**src/rtl/spi_peripheral_if.sv**
```systemverilog
// rtl/spi_peripheral_if.sv - SPI peripheral host-side handshake and SPI pin bundle
interface spi_peripheral_if;
    logic       i_cpol;
    logic       i_cpha;
    logic [7:0] i_tx;
    logic       i_tx_valid;
    logic       o_tx_ready;
    logic [7:0] o_rx;
    logic       o_rx_valid;
    logic       o_underrun;
    logic       i_sclk;
    logic       i_cs_n;
    logic       i_copi;
    logic       o_cipo;
    logic       o_cipo_oe;
    logic       o_busy;

    modport slave (
        input  i_cpol, i_cpha, i_tx, i_tx_valid, i_sclk, i_cs_n, i_copi,
        output o_tx_ready, o_rx, o_rx_valid, o_underrun, o_cipo, o_cipo_oe, o_busy
    );

    modport master (
        output i_cpol, i_cpha, i_tx, i_tx_valid, i_sclk, i_cs_n, i_copi,
        input  o_tx_ready, o_rx, o_rx_valid, o_underrun, o_cipo, o_cipo_oe, o_busy
    );
endinterface

```
**src/rtl/spi_peripheral.sv**
```systemverilog
// rtl/spi_peripheral.sv - SPI peripheral, modes 0-3, MSB first, one-byte TX holding buffer
module spi_peripheral #(
    parameter int SYNC_STAGES = 2
) (
    input  logic             i_clk,
    input  logic             i_rst_n,
    spi_peripheral_if.slave  bus
);
    typedef enum logic [1:0] {IDLE, LOAD, SHIFT} state_t;

    state_t state, state_next;

    // Reset asserts immediately but releases two clocks later so nothing moves on the release edge.
    logic [1:0] rst_pipe;
    logic       rst_core_n;

    always_ff @(posedge i_clk or negedge i_rst_n) begin
        if (!i_rst_n) rst_pipe <= 2'b00;
        else          rst_pipe <= {rst_pipe[0], 1'b1};
    end
    assign rst_core_n = rst_pipe[1];

    logic [SYNC_STAGES-1:0] sclk_sync, cs_sync, copi_sync;
    logic                   sclk_d, cs_d;

    always_ff @(posedge i_clk or negedge rst_core_n) begin
        if (!rst_core_n) begin
            sclk_sync <= '0;
            cs_sync   <= '1;
            copi_sync <= '0;
            sclk_d    <= 1'b0;
            cs_d      <= 1'b1;
        end else begin
            sclk_sync <= {sclk_sync[SYNC_STAGES-2:0], bus.i_sclk};
            cs_sync   <= {cs_sync[SYNC_STAGES-2:0],   bus.i_cs_n};
            copi_sync <= {copi_sync[SYNC_STAGES-2:0], bus.i_copi};
            sclk_d    <= sclk_sync[SYNC_STAGES-1];
            cs_d      <= cs_sync[SYNC_STAGES-1];
        end
    end

    logic sclk_s, cs_s, copi_s;
    logic sclk_rise, sclk_fall, cs_fall;
    logic lead_edge, trail_edge, active, sample_edge, shift_edge;
    logic byte_load, load, tx_wr;

    logic       cpol_q, cpha_q, first_q;
    logic [2:0] bit_cnt;
    logic [7:0] tx_sr;
    logic [6:0] rx_sr;
    logic       cipo_q;
    logic [7:0] tx_buf;
    logic       tx_full;
    logic [7:0] rx_data;
    logic       rx_valid, underrun;
    logic [7:0] load_byte;

    assign sclk_s    = sclk_sync[SYNC_STAGES-1];
    assign cs_s      = cs_sync[SYNC_STAGES-1];
    assign copi_s    = copi_sync[SYNC_STAGES-1];
    assign sclk_rise = sclk_s & ~sclk_d;
    assign sclk_fall = ~sclk_s & sclk_d;
    assign cs_fall   = ~cs_s & cs_d;

    assign lead_edge   = cpol_q ? sclk_fall : sclk_rise;
    assign trail_edge  = cpol_q ? sclk_rise : sclk_fall;
    assign active      = (state == SHIFT) && !cs_s;
    assign sample_edge = active && (cpha_q ? trail_edge : lead_edge);
    assign shift_edge  = active && (cpha_q ? lead_edge : trail_edge);

    // With bit_cnt wrapped to 0, the shift edge opens the next byte slot; in CPHA=1
    // the very first leading edge only presents the byte already loaded in LOAD.
    assign byte_load = shift_edge && (bit_cnt == 3'd0) && (!cpha_q || !first_q);
    assign load      = (state == LOAD) || byte_load;
    assign load_byte = tx_full ? tx_buf : 8'h00;
    assign tx_wr     = bus.i_tx_valid && !tx_full;

    always_ff @(posedge i_clk or negedge rst_core_n) begin
        if (!rst_core_n) state <= IDLE;
        else             state <= state_next;
    end

    always_comb begin
        state_next = state;
        bus.o_busy = 1'b1;
        case (state)
            IDLE: begin
                bus.o_busy = 1'b0;
                if (cs_fall) state_next = LOAD;
            end
            LOAD:    state_next = cs_s ? IDLE : SHIFT;
            SHIFT:   if (cs_s) state_next = IDLE;
            default: state_next = IDLE;
        endcase
    end

    always_ff @(posedge i_clk or negedge rst_core_n) begin
        if (!rst_core_n) begin
            cpol_q   <= 1'b0;
            cpha_q   <= 1'b0;
            first_q  <= 1'b0;
            bit_cnt  <= 3'd0;
            tx_sr    <= 8'h00;
            rx_sr    <= 7'h00;
            cipo_q   <= 1'b0;
            tx_buf   <= 8'h00;
            tx_full  <= 1'b0;
            rx_data  <= 8'h00;
            rx_valid <= 1'b0;
            underrun <= 1'b0;
        end else begin
            rx_valid <= 1'b0;
            underrun <= 1'b0;

            // A write and a load never both touch tx_full: writes need it clear, loads clear it only when set.
            if (tx_wr) begin
                tx_buf  <= bus.i_tx;
                tx_full <= 1'b1;
            end
            if (load) begin
                if (tx_full) tx_full  <= 1'b0;
                else         underrun <= 1'b1;
            end

            case (state)
                IDLE: begin
                    bit_cnt <= 3'd0;
                    cipo_q  <= 1'b0;
                    first_q <= 1'b0;
                end
                LOAD: begin
                    cpol_q  <= bus.i_cpol;
                    cpha_q  <= bus.i_cpha;
                    bit_cnt <= 3'd0;
                    rx_sr   <= 7'h00;
                    tx_sr   <= load_byte;
                    cipo_q  <= 1'b0;
                    first_q <= 1'b1;
                end
                SHIFT: begin
                    if (sample_edge) begin
                        rx_sr   <= {rx_sr[5:0], copi_s};
                        bit_cnt <= bit_cnt + 3'd1;
                        if (bit_cnt == 3'd7) begin
                            rx_data  <= {rx_sr, copi_s};
                            rx_valid <= 1'b1;
                        end
                    end
                    if (shift_edge) begin
                        if (!cpha_q) begin
                            if (byte_load) tx_sr <= load_byte;
                            else           tx_sr <= {tx_sr[6:0], 1'b0};
                        end else if (bit_cnt == 3'd0) begin
                            first_q <= 1'b0;
                            if (byte_load) begin
                                tx_sr  <= load_byte;
                                cipo_q <= load_byte[7];
                            end else begin
                                cipo_q <= tx_sr[7];
                            end
                        end else begin
                            tx_sr  <= {tx_sr[6:0], 1'b0};
                            cipo_q <= tx_sr[6];
                        end
                    end
                end
                default: bit_cnt <= 3'd0;
            endcase
        end
    end

    assign bus.o_tx_ready = !tx_full;
    assign bus.o_rx       = rx_data;
    assign bus.o_rx_valid = rx_valid;
    assign bus.o_underrun = underrun;
    assign bus.o_cipo     = (state == SHIFT) ? (cpha_q ? cipo_q : tx_sr[7]) : 1'b0;
    assign bus.o_cipo_oe  = ~cs_s;
endmodule
```
**src/flat_wrapper.sv**
```systemverilog
// flat-port wrapper written by rule: the top's interface ports become plain ports
module spi_peripheral_flat 
#(
    parameter int SYNC_STAGES = 2
)
  (i_clk, i_rst_n, bus_i_cpol, bus_i_cpha, bus_i_tx, bus_i_tx_valid, bus_i_sclk, bus_i_cs_n, bus_i_copi, bus_o_tx_ready, bus_o_rx, bus_o_rx_valid, bus_o_underrun, bus_o_cipo, bus_o_cipo_oe, bus_o_busy);
  spi_peripheral_if bus_i ();
  input  logic i_clk;
  input  logic i_rst_n;
  input wire logic [$bits(bus_i.i_cpol)-1:0] bus_i_cpol;
  input wire logic [$bits(bus_i.i_cpha)-1:0] bus_i_cpha;
  input wire logic [$bits(bus_i.i_tx)-1:0] bus_i_tx;
  input wire logic [$bits(bus_i.i_tx_valid)-1:0] bus_i_tx_valid;
  input wire logic [$bits(bus_i.i_sclk)-1:0] bus_i_sclk;
  input wire logic [$bits(bus_i.i_cs_n)-1:0] bus_i_cs_n;
  input wire logic [$bits(bus_i.i_copi)-1:0] bus_i_copi;
  output wire logic [$bits(bus_i.o_tx_ready)-1:0] bus_o_tx_ready;
  output wire logic [$bits(bus_i.o_rx)-1:0] bus_o_rx;
  output wire logic [$bits(bus_i.o_rx_valid)-1:0] bus_o_rx_valid;
  output wire logic [$bits(bus_i.o_underrun)-1:0] bus_o_underrun;
  output wire logic [$bits(bus_i.o_cipo)-1:0] bus_o_cipo;
  output wire logic [$bits(bus_i.o_cipo_oe)-1:0] bus_o_cipo_oe;
  output wire logic [$bits(bus_i.o_busy)-1:0] bus_o_busy;
  assign bus_i.i_cpol = bus_i_cpol;
  assign bus_i.i_cpha = bus_i_cpha;
  assign bus_i.i_tx = bus_i_tx;
  assign bus_i.i_tx_valid = bus_i_tx_valid;
  assign bus_i.i_sclk = bus_i_sclk;
  assign bus_i.i_cs_n = bus_i_cs_n;
  assign bus_i.i_copi = bus_i_copi;
  assign bus_o_tx_ready = bus_i.o_tx_ready;
  assign bus_o_rx = bus_i.o_rx;
  assign bus_o_rx_valid = bus_i.o_rx_valid;
  assign bus_o_underrun = bus_i.o_underrun;
  assign bus_o_cipo = bus_i.o_cipo;
  assign bus_o_cipo_oe = bus_i.o_cipo_oe;
  assign bus_o_busy = bus_i.o_busy;
  spi_peripheral #(.SYNC_STAGES(SYNC_STAGES)) u_core (.i_clk(i_clk), .i_rst_n(i_rst_n), .bus(bus_i));
endmodule
```
**config.mk**
```make
export PLATFORM = asap7
export DESIGN_NAME = spi_peripheral_flat
export DESIGN_NICKNAME = d
export VERILOG_FILES = /design/src/rtl/spi_peripheral_if.sv /design/src/rtl/spi_peripheral.sv /design/src/flat_wrapper.sv
export SDC_FILE = /design/constraint.sdc
export NUM_CORES = 1
export LEC_CHECK = 0
export ABC_CLOCK_PERIOD_IN_PS = 240
export BUFFER_PORTS_ARGS = -buffer_cell BUFx2_ASAP7_75t_R
export CAP_MARGIN = 30
export CORE_ASPECT_RATIO = 0.7
export CORE_MARGIN = 2
export CORE_UTILIZATION = 40
export CORNER = BC
export DETAILED_ROUTE_END_ITERATION = 6
export MAX_ROUTING_LAYER = M5
export SYNTH_ARGS = -nofsm -noshare
export SYNTH_HDL_FRONTEND = slang
export SYNTH_SLANG_ARGS = --single-unit
```
**constraint.sdc**
```tcl
# times in ps, capacitances in fF
create_clock -name i_clk -period 240 [get_ports i_clk]
set_clock_uncertainty 20 [all_clocks]
set_input_delay 24 -clock i_clk [delete_from_list [all_inputs] [get_ports i_clk]]
set_output_delay 24 -clock i_clk [all_outputs]
set_load 1 [all_outputs]
```
==> results of run 1 <==
[cells in the final DEF (no fill, tap or decap), types with 10 or more instances in the layout]
cell type    count
BUFx2           82
TIEHIx1         54
AND2x2          14
OAI21x1         10
OA21x2          13
DFFASRHQNx1     53
AO21x1          19
BUFx3           20
OR3x1           14
AND3x1          10
INVx1           40
NAND2x1         16
[critical path, stage by stage, from the launching register on]
cell,delay (ps)
DFFASRHQNx1,56
XOR2x1,25
OR3x1,24
AOI21x1,18
BUFx6f,20
AND5x1,31
AO21x2,14
OA31x2,19
[logic make-up after synthesis]
logic type	Yosys count	synth area share
other	1	0.00112
AO/OA/AOI/OAI	67	0.207
flip-flops	53	0.514
buffers and inverters	55	0.0806
XOR/XNOR	2	0.00896
AND/OR/NAND/NOR	77	0.188
[cells in the mapped netlist, types with 2 or more instances]
cell type	instances
NAND3x1	2
INVx1	40
AND5x1	6
OA21x2	13
OR2x2	4
OAI21x1	10
BUFx2	6
OA31x2	6
OR3x1	14
DFFASRHQNx1	53
OA211x2	2
OAI22x1	5
AND3x1	11
AO21x1	19
AO21x2	5
NOR2x1	3
AOI21x1	2
AND2x2	14
BUFx3	4
BUFx6f	3
NAND2x1	16
[state kept, by name, indices dropped and copies added (netlist names), 2 cells and up]
signal            cells
u_core.rst_pipe       2
u_core.copi_sync      2
u_core.sclk_sync      2
u_core.state          2
u_core.tx_buf         8
u_core.rx_sr          7
u_core.bus.o_rx       8
u_core.tx_sr          8
u_core.bit_cnt        3
u_core.cs_sync        2
[metal layers]
metal,part of all wire,track usage
M7,0,-
M6,0,-
M5,0.036,0.0159
M4,0.077,0.0153
M3,0.45,0.0884
M2,0.43,0.120
[timing repair]
action,in CTS,in global routing
endpoints found under the setup margin,6,8
resized for setup,1,2
hold buffers,53,0
hold endpoints to repair,16,0
setup buffers,3,1
pin swaps,1,2
[metrics by stage]
stage / instance area, um2 / worst slack, ps / cells / total power [mW] / util
floorplan: 41.4 / 2.61 / 308 / 0.645 / -
global placement: 45.4 / 5.40 / 399 / 0.685 / 0.478
detailed placement: 45.4 / 1.97 / 399 / 0.686 / 0.478
CTS: 50.3 / 0.433 / 463 / 0.905 / 0.530
global route: 50.5 / -4.33 / 464 / 0.945 / 0.532
finish: 50.5 / -0.785 / 464 / 0.909 / 0.532
[how the worst max path moves through the flow]
stage / from / endpoint / slack [ps] / depth (start not counted)
3_3_place_gp: u_core.cpol_q$_DFFE_PN0P_ / u_core.tx_sr[5]$_DFFE_PN0P_ / 5 / 7
5_1_grt: u_core.cpol_q$_DFFE_PN0P_ / u_core.tx_sr[4]$_DFFE_PN0P_ / -4 / 7
3_5_place_dp: u_core.cpol_q$_DFFE_PN0P_ / u_core.tx_sr[3]$_DFFE_PN0P_ / 2 / 7
2_1_floorplan: u_core.state[0]$_DFFE_PN0P_ / u_core.tx_sr[2]$_DFFE_PN0P_ / 3 / 7
6_report: u_core.cpol_q$_DFFE_PN0P_ / u_core.tx_sr[3]$_DFFE_PN0P_ / -0.8 / 7
4_1_cts: u_core.cpha_q$_DFFE_PN0P_ / u_core.tx_sr[3]$_DFFE_PN0P_ / 0.4 / 7
[layout make-up]
type | count | area, um2 | area share
tap | 60 | 1.75 | 0.0347
multi-input combinational | 146 | 15.9 | 0.315
sequential | 53 | 20.1 | 0.398
clock inverter | 2 | 0.175 | 0.00347
inverter | 41 | 1.81 | 0.0358
timing repair buffer | 102 | 7.80 | 0.155
clock buffer | 6 | 0.583 | 0.0116
tie | 54 | 2.36 | 0.0468
[power groups by stage]
| stage | clock network, mW | logic [mW] | registers, mW |
|---|---|---|---|
| final | 0.174 | 0.349 | 0.386 |
| after global routing | 0.187 | 0.368 | 0.391 |
| after CTS | 0.175 | 0.344 | 0.386 |
| after detailed placement | 0 | 0.293 | 0.394 |
| after global placement | 0 | 0.291 | 0.394 |
| after floorplan | 0 | 0.256 | 0.389 |
==> metrics.md, run 1 <==
| Metric | Value |
|---|---|
| HPWL Detailed | `around 530 um` |
| Leak | `about 25 nW` |
| Hold Crit Start | `bus_i_cpha` |
| Gpl congestion | `roughly 0.61` |
| CTS tree | `built` |
| Area fraction of the dominant cell type after synthesis | `0.514` |
| Pre-Repair DR Iteration Count | `2` |
| Sequential Power Share | `0.425` |
| WHS Endpoint | `u_core.cpha_q$_DFFE_PN0P_` |
| Fin nets | `419` |
| Power per cell area | `18000 mW/mm2` |
| Syn Area/Cell | `0.153 um2` |
| Crit path capture type | `flop` |
| I/O Pins | `30` |
| Logic gate share of total power | `0.384` |
| Cell Area, Synth | `roughly 40 um2` |
| Crit Path Category | `flop to flop` |
| DRT iter0 DRCs | `between 50 and 60` |
| Cell variety after synth | `38` |
| Antenna cells | `0` |
| RR Endpoint | `u_core.tx_sr[3]$_DFFE_PN0P_` |
| Synth Flop Type | `DFFASRHQNx1` |
| YS warnings | `1` |
| M3 Routed Length | `338 um` |
| Die Wd | `around 16 um` |
| Slew @ Worst Pin | `70.3 ps` |
| Yosys top cell by area | `DFFASRHQNx1` |
| Final setup margin | `-0.785 ps` |
| Final worst-path cycle share | `1.00` |
| Global-route wire length before repair | `around 1200 um` |
| Rel. slew slack | `0.780` |
| Sw Pwr | `around 0.33 mW` |
| Reg2reg start | `u_core.cpol_q$_DFFE_PN0P_` |
| Failing checks | `negative setup slack` |
| Synthesized flop and latch total | `between 50 and 60` |
| Setup TNS | `-0.785 ps` |
| Design internal power | `slightly below 0.6 mW` |
| Total die area | `about 190 um2` |
| Largest net degree at the start of global routing | `27` |
| Max frequency | `just over 4 GHz` |
| Hold Path Depth | `5` |
| Sequential area share after synthesis | `0.514` |
| Maxcap violations | `0` |
| Average wire per standard cell | `roughly 1.6 um` |
| # DRC | `0` |
| Setup violations, final | `1` |
| Switching share of total power | `0.362` |
| Routed Antenna Nets | `0` |
| CTS H-tree depth | `2` |
| Status | `finished, violations left` |
| VDD IR max | `between 4000 and 5000 uV` |
| Core ar. | `between 90 and 100 um2` |
| TritonCTS sink count | `between 50 and 60` |
| GRT Overall Usage | `0.0638` |
| Rows | `30` |
| Hold/Removal Path Class | `input pin to flop` |
| Fillers | `about 490` |
| Die Y | `12.3 um` |
| Gr ovfl total | `0` |
| Top cells by area, synth | `DFFASRHQNx1, INVx1, AO21x1` |
| Startpoint type of the worst setup path | `flop` |
| Initial Utilization | `0.412` |
| M2 WL | `325 um` |
| Skew-Pair Late Insertion Delay | `44 ps` |
| WL M4 | `between 50 and 60 um` |
| Min Tclk post-route | `roughly 240 ps` |
| Critical path required time | `252 ps` |
| P&R area growth vs syn | `29.2%` |
| Vias | `~2800` |
| Final-report hold violation count | `0` |
| Hold slack final | `~3.4 ps` |
| Num CTS Buffers | `5` |
| Reg2Reg Depth | `7` |
| Fin. max-slew vios | `0` |
| Root Buffer | `BUFx4` |
| Critical path arrival | `253 ps` |
| Async SR Flop Fraction | `1.00` |
| Clk network pwr share | `0.191` |
| Longest Clk Path Bufs | `2` |
| Register clock-pin slew on the reported worst setup and hold paths | `~23 ps` |
| Critical Path Fanout Max | `9` |
| RSZ-0062 raised after global routing | `true` |
| Ratio of cells with drive above 1 in the final layout | `0.403` |
| Post-synthesis cell count | `~260` |
| Vias per cell | `around 5.9` |
| Reg2reg setup slack | `-0.8 ps` |
| Vias in the first global route | `~2600` |
| Final wirelength | `roughly 750 um` |
| PortBufs | `29` |
Note: power is estimated with default switching activity, not from simulation.
==> run 2: changes to the inputs <==
Settings changed: CELL_PAD_IN_SITES_DETAIL_PLACEMENT set to 2, CELL_PAD_IN_SITES_GLOBAL_PLACEMENT set to 2, CORE_UTILIZATION 40 to 37, PLACE_DENSITY_LB_ADDON set to 0.1.
==> run 2 against run 1 <==
Compared with the run above: the flow now finishes without violations; largest cell class unchanged; sequential power is essentially flat; non-clock buffer count increased by 2; critical endpoint is now u_core.tx_sr[4]$_DFFE_PN0P_; final area rose by 0.87%; die area grew 5.7%; maximum frequency up 1.1%.
==> metrics.md, run 2 (synthesis results as in run 1) <==
| Metric | Value |
|---|---|
| CP Buf/Inv Count | `1` |
| Fin. max-slew vios | `0` |
| Total die area | `roughly 200 um2` |
| CTS tree | `built` |
| Skew-Pair Late Insertion Delay | `between 40 and 50 ps` |
| Status | `finished, final reports clean` |
| Ratio of cells with drive above 1 in the final layout | `0.409` |
| Gr ovfl total | `0` |
| P&R area growth vs syn | `30.3%` |
| Sequential Power Share | `0.407` |
| Logic gate share of total power | `0.378` |
| # DRC | `0` |
| Maxcap violations | `0` |
| Slew @ Worst Pin | `~85 ps` |
| Final wirelength | `about 970 um` |
| Routed Antenna Nets | `0` |
| Final-report hold violation count | `0` |
| Most common cell after layout, fill and taps aside | `BUFx2` |
| Crit-path leading delay family | `flip-flops` |
| Fillers | `roughly 690` |
| Vias | `2907` |
| Rows | `31` |
| Design internal power | `around 0.61 mW` |
| Non-filler cells in the finished layout | `between 400 and 500` |
| Power per cell area | `around 19000 mW/mm2` |
| CTS H-tree depth | `2` |
| TritonCTS sink count | `53` |
| Max frequency | `4.20 GHz` |
| DRT iter0 DRCs | `57` |
| Sw Pwr | `about 0.34 mW` |
| Final total power | `0.953 mW` |
| Vias in the first global route | `2798` |
| Gpl congestion | `roughly 0.59` |
| Layout Utilization | `0.498` |
| CP Cell Sequence | `XOR2x1 > OR3x1 > AOI21x1 > BUFx6f > AND5x1 > AO21x2 > OA31x2` |
| Most frequent cells in the layout | `BUFx2, TIEHIx1, DFFASRHQNx1, INVx1, BUFx3` |
| Setup violations, final | `0` |
| RSZ-0062 raised after global routing | `true` |
| Average wire per standard cell | `just over 2 um` |
| VDD IR max | `around 3500 uV` |
| Longest Clk Path Bufs | `2` |
| Slowest cell on the critical path | `DFFASRHQNx1` |
| Critical path required time | `approximately 250 ps` |
| Vias per cell | `roughly 6.2` |
| Global-route wire length before repair | `approximately 1500 um` |
| Root Buffer | `BUFx4` |
| Core ar. | `roughly 100 um2` |
| Critical Path Fanout Max | `6` |
| Initial Utilization | `0.383` |
| CP peak stage delay | `roughly 56 ps` |
| Crit path capture type | `flop` |
| Placed Instances | `about 400` |
| GRT Overall Usage | `0.0750` |
| Startpoint type of the worst setup path | `flop` |
| Fin nets | `421` |
| Die Wd | `16.3 um` |
| Critical path arrival | `around 250 ps` |
| Switching share of total power | `0.358` |
| I/O Pins | `30` |
| Crit Path Category | `flop to flop` |
| Final worst-path cycle share | `0.992` |
| Largest net degree at the start of global routing | `27` |
| Antenna cells | `0` |
| PortBufs | `29` |
| Num CTS Buffers | `5` |
| Die Y | `12.6 um` |
| HPWL Detailed | `slightly above 600 um` |
| Clk network pwr share | `0.214` |
| Hold/Removal Path Class | `input pin to flop` |
| Rel. slew slack | `0.736` |
| Pre-Repair DR Iteration Count | `4` |
| Setup TNS | `0 ps` |
| Register clock-pin slew on the reported worst setup and hold paths | `around 25 ps` |
| Leak | `25.1 nW` |
| Min Tclk post-route | `approximately 240 ps` |
## run 2: cell types whose count changed in the layout (fill, tap and decap cells not counted), sizes merged
cell	previous run	this run
BUF	108	111
INV	43	42
## run 2: power groups by stage
| stage | Sequential (mW) | Clock, mW | Combinational, mW |
|---|---|---|---|
| 2_1_floorplan | 0.389 | 0 | 0.256 |
| 3_3_place_gp | 0.396 | 0 | 0.296 |
| 3_5_place_dp | 0.396 | 0 | 0.299 |
| 4_1_cts | 0.388 | 0.206 | 0.348 |
| 5_1_grt | 0.393 | 0.216 | 0.377 |
| 6_report | 0.388 | 0.204 | 0.360 |
## run 2: what timing repair did
action | 4_1_cts | 5_1_grt
endpoints found under the setup margin | 1 | 6
hold endpoints to repair | 16 | 0
gates resized for setup | 1 | 3
hold buffers | 53 | 0
setup buffers | 0 | 4
pin swaps | 0 | 3
cloned | 0 | 1
## run 2: path summary, 6_finish.rpt
path / start / to / slack, ps / cells past startpoint
hold / removal: bus_i_sclk / u_core.sclk_sync[0]$_DFF_PN0_ / 2 / 5
setup / recovery: u_core.cpol_q$_DFFE_PN0P_ / u_core.tx_sr[4]$_DFFE_PN0P_ / 2 / 7
setup reg to reg: u_core.cpol_q$_DFFE_PN0P_ / u_core.tx_sr[4]$_DFFE_PN0P_ / 2 / 7
hold reg to reg: u_core.rst_pipe[0]$_DFF_PN0_ / u_core.rst_pipe[1]$_DFF_PN0_ / 12 / 1
max in group asynchronous: u_core.rst_pipe[1]$_DFF_PN0_ / u_core.tx_sr[7]$_DFFE_PN0P_ / 101 / 2
min in group asynchronous: i_rst_n / u_core.rst_pipe[1]$_DFF_PN0_ / 4 / 6
## run 2: metal layers
metal  global-route usage  up-vias  share of wire  routed length (um)
M1                      -     1087              -                   -
M2                  0.134     1664           0.42                 407
M7                      -        -              0                   0
M5                 0.0135        0          0.023                  22
M6                      -        0              0                   0
M3                  0.109      130           0.47                 456
M4                 0.0241       26          0.084                  81
## run 2: worst reg2reg max path, delay by kind of cell (launching register included)
kind                      cells  stage delay [ps]
AOI/OAI and AO/OA             3               51
xor gates and xnor gates      1               26
buffers and inverters         1               19
DFF                           1               56
and+or+nand+nor               2               55
## run 2: area by class of cell
type	count	area, um2	share of cell area
clock buffer	7	0.860	0.0169
tap	62	1.81	0.0355
sequential	53	20.1	0.395
clock inverter	1	0.102	0.00200
multi-input combinational	146	15.9	0.313
tie	54	2.36	0.0464
timing repair buffer	104	7.96	0.156
inverter	41	1.81	0.0355
## run 2: stage by stage
step                      hold WS (ps)  setup slack [ps]  cell area, um2
after floorplan                  -12.9              2.61            41.4
after global placement           -2.50              8.52            45.5
after detailed placement         -2.43              5.52            45.5
after CTS                         1.28              1.90            50.4
after global routing              1.97             -1.11            50.9
final                             2.38              1.94            50.9
==> run 3: changes to the inputs <==
Settings changed: PLACE_DENSITY set to 0.85, PLACE_DENSITY_LB_ADDON 0.1 to not set.
==> run 3 against run 2 <==
Compared with the run above: the flow now finishes with violations (negative setup slack); critical path depth stayed put; non-clock buffer count is 2 higher; final cell count is 0.43% higher; hold slack worse by 2.1 ps; total power is 1.3% higher; utilization is 0.59 points higher; routed wire length is 11% higher; via count is 1.9% higher.
==> metrics.md, run 3 (synthesis results as in run 1) <==
| Metric | Value |
|---|---|
| Vias | `just under 3000` |
| Vias per cell | `6.30` |
| Max frequency | `just under 4 GHz` |
| Reg2reg setup slack | `-11 ps` |
| Logic gate share of total power | `0.384` |
| Status | `finished, violations left` |
| TritonCTS sink count | `53` |
| Die Y | `12.6 um` |
| Min Tclk post-route | `251 ps` |
| Hold/Removal Path Class | `input pin to flop` |
| Routed Antenna Nets | `0` |
| Antenna cells | `0` |
| RSZ-0062 raised after global routing | `true` |
| Final setup margin | `-11.3 ps` |
| Largest net degree at the start of global routing | `23` |
| Longest Clk Path Bufs | `2` |
| Root Buffer | `BUFx4` |
| Sw Pwr | `0.358 mW` |
| Failing checks | `negative setup slack` |
| P&R area growth vs syn | `31.8%` |
| Critical path arrival | `roughly 260 ps` |
| Worst setup endpoint | `u_core.tx_sr[0]$_DFFE_PN0P_` |
| Gr ovfl total | `0` |
| Final instance area | `between 50 and 60 um2` |
| Hold Path Depth | `5` |
| Reg2reg start | `u_core.cpha_q$_DFFE_PN0P_` |
| Reg2Reg Depth | `7` |
| Vias in the first global route | `just under 3000` |
| Fillers | `~680` |
| Final-report hold violation count | `0` |
| Setup TNS | `-77.5 ps` |
| CTS H-tree depth | `2` |
| Crit Path Category | `flop to flop` |
| VDD IR max | `4080 uV` |
| Critical path required time | `around 250 ps` |
| CTS tree | `built` |
| Final total power | `about 0.97 mW` |
| Non-filler cells in the finished layout | `470` |
| Register clock-pin slew on the reported worst setup and hold paths | `between 20 and 30 ps` |
| Most common cell after layout, fill and taps aside | `BUFx2` |
| RR Endpoint | `u_core.tx_sr[0]$_DFFE_PN0P_` |
| Average wire per standard cell | `around 2.3 um` |
| Final wirelength | `1080 um` |
| Startpoint type of the worst setup path | `flop` |
| Fin. max-slew vios | `0` |
| Most frequent cells in the layout | `BUFx2, TIEHIx1, DFFASRHQNx1, INVx1, BUFx3` |
| Core ar. | `just over 100 um2` |
| Switching share of total power | `0.371` |
| Rows | `31` |
| Placed Instances | `401` |
| Clk network pwr share | `0.211` |
| Final worst-path cycle share | `1.05` |
| Gpl congestion | `0.614` |
| Slew @ Worst Pin | `a little over 70 ps` |
| I/O Pins | `30` |
| Crit path capture type | `flop` |
| Rel. slew slack | `0.775` |
| Total die area | `205 um2` |
| Leak | `~26 nW` |
| Skew-Pair Late Insertion Delay | `48 ps` |
| Design internal power | `between 0.6 and 0.7 mW` |
| DRT iter0 DRCs | `around 110` |
| Critical Path Fanout Max | `6` |
| Num CTS Buffers | `5` |
| Global-route wire length before repair | `1650 um` |
| # DRC | `0` |
| Maxcap violations | `0` |
| Fin nets | `between 400 and 500` |
| PortBufs | `29` |
| Crit. Startpoint | `u_core.cpha_q$_DFFE_PN0P_` |
| Setup violations, final | `9` |
| Pre-Repair DR Iteration Count | `2` |
| Initial Utilization | `0.383` |
| Area after DPL | `45.4 um2` |
| GRT Overall Usage | `0.0826` |
| Die Wd | `about 16 um` |
| Ratio of cells with drive above 1 in the final layout | `0.414` |
| Sequential Power Share | `0.405` |
| Power per cell area | `between 15000 and 20000 mW/mm2` |
| HPWL Detailed | `roughly 620 um` |
| Hold slack final | `~0.28 ps` |
==> run 3: cell count changes in the layout (fill, tap and decap cells not counted), sizes merged <==
cell | before | now
BUF | 111 | 112
INV | 42 | 43
==> run 3: worst max-delay path, stage by stage, from the launching register on <==
cell         delay, ps
DFFASRHQNx1         56
XOR2x1              26
OR3x1               24
AOI21x1             23
BUFx6f              21
AO31x2              20
AND5x1              31
AO21x2              14
==> run 3: metal layers <==
layer	track usage	vias to the layer above	wire, um
M7	-	-	0
M6	-	0	0
M5	0.0169	0	32
M4	0.0211	34	72
M3	0.133	119	555
M2	0.136	1718	415
M1	-	1092	-
==> run 3: worst min path at each step <==
stage | from | endpoint | slack [ps]
final | bus_i_copi | u_core.copi_sync[0]$_DFF_PN0_ | 0.3
after global routing | bus_i_cpha | u_core.cpha_q$_DFFE_PN0P_ | -0.3
after CTS | bus_i_cpha | u_core.cpha_q$_DFFE_PN0P_ | 1
after detailed placement | i_rst_n | u_core.rst_pipe[0]$_DFF_PN0_ | -2
after global placement | i_rst_n | u_core.rst_pipe[0]$_DFF_PN0_ | -3
after floorplan | i_rst_n | u_core.rst_pipe[0]$_DFF_PN0_ | -13
==> run 3: power by group through the flow <==
| stage | Sequential, mW | Combinational (mW) | Clock, mW |
|---|---|---|---|
| floorplan | 0.389 | 0.256 | 0 |
| global placement | 0.394 | 0.294 | 0 |
| detailed placement | 0.395 | 0.298 | 0 |
| CTS | 0.388 | 0.351 | 0.203 |
| global route | 0.395 | 0.386 | 0.213 |
| finish | 0.391 | 0.370 | 0.204 |
==> run 3: timing repair <==
item                                    CTS  global route
pin swaps                                 4             8
setup buffers                             3             4
hold buffers                             53             0
gates cloned                              1             0
hold endpoints to repair                 16             0
resized for setup                         4             4
endpoints found under the setup margin    7            18
==> run 3: layout make-up <==
class                      instances  area [um2]  area share
multi-input combinational        146        16.2       0.314
inverter                          41        1.81      0.0351
timing repair buffer             106        8.35       0.162
sequential                        53        20.1       0.390
tie                               54        2.36      0.0459
clock inverter                     2       0.190     0.00368
tap                               62        1.81      0.0351
clock buffer                       6       0.744      0.0144
==> run 3: per-stage QoR <==
| step | util | worst slack (ps) |
|---|---|---|
| floorplan | - | 2.61 |
| global placement | 0.445 | 5.44 |
| detailed placement | 0.445 | -0.0614 |
| CTS | 0.499 | -3.06 |
| global route | 0.504 | -15.7 |
| finish | 0.504 | -11.3 |
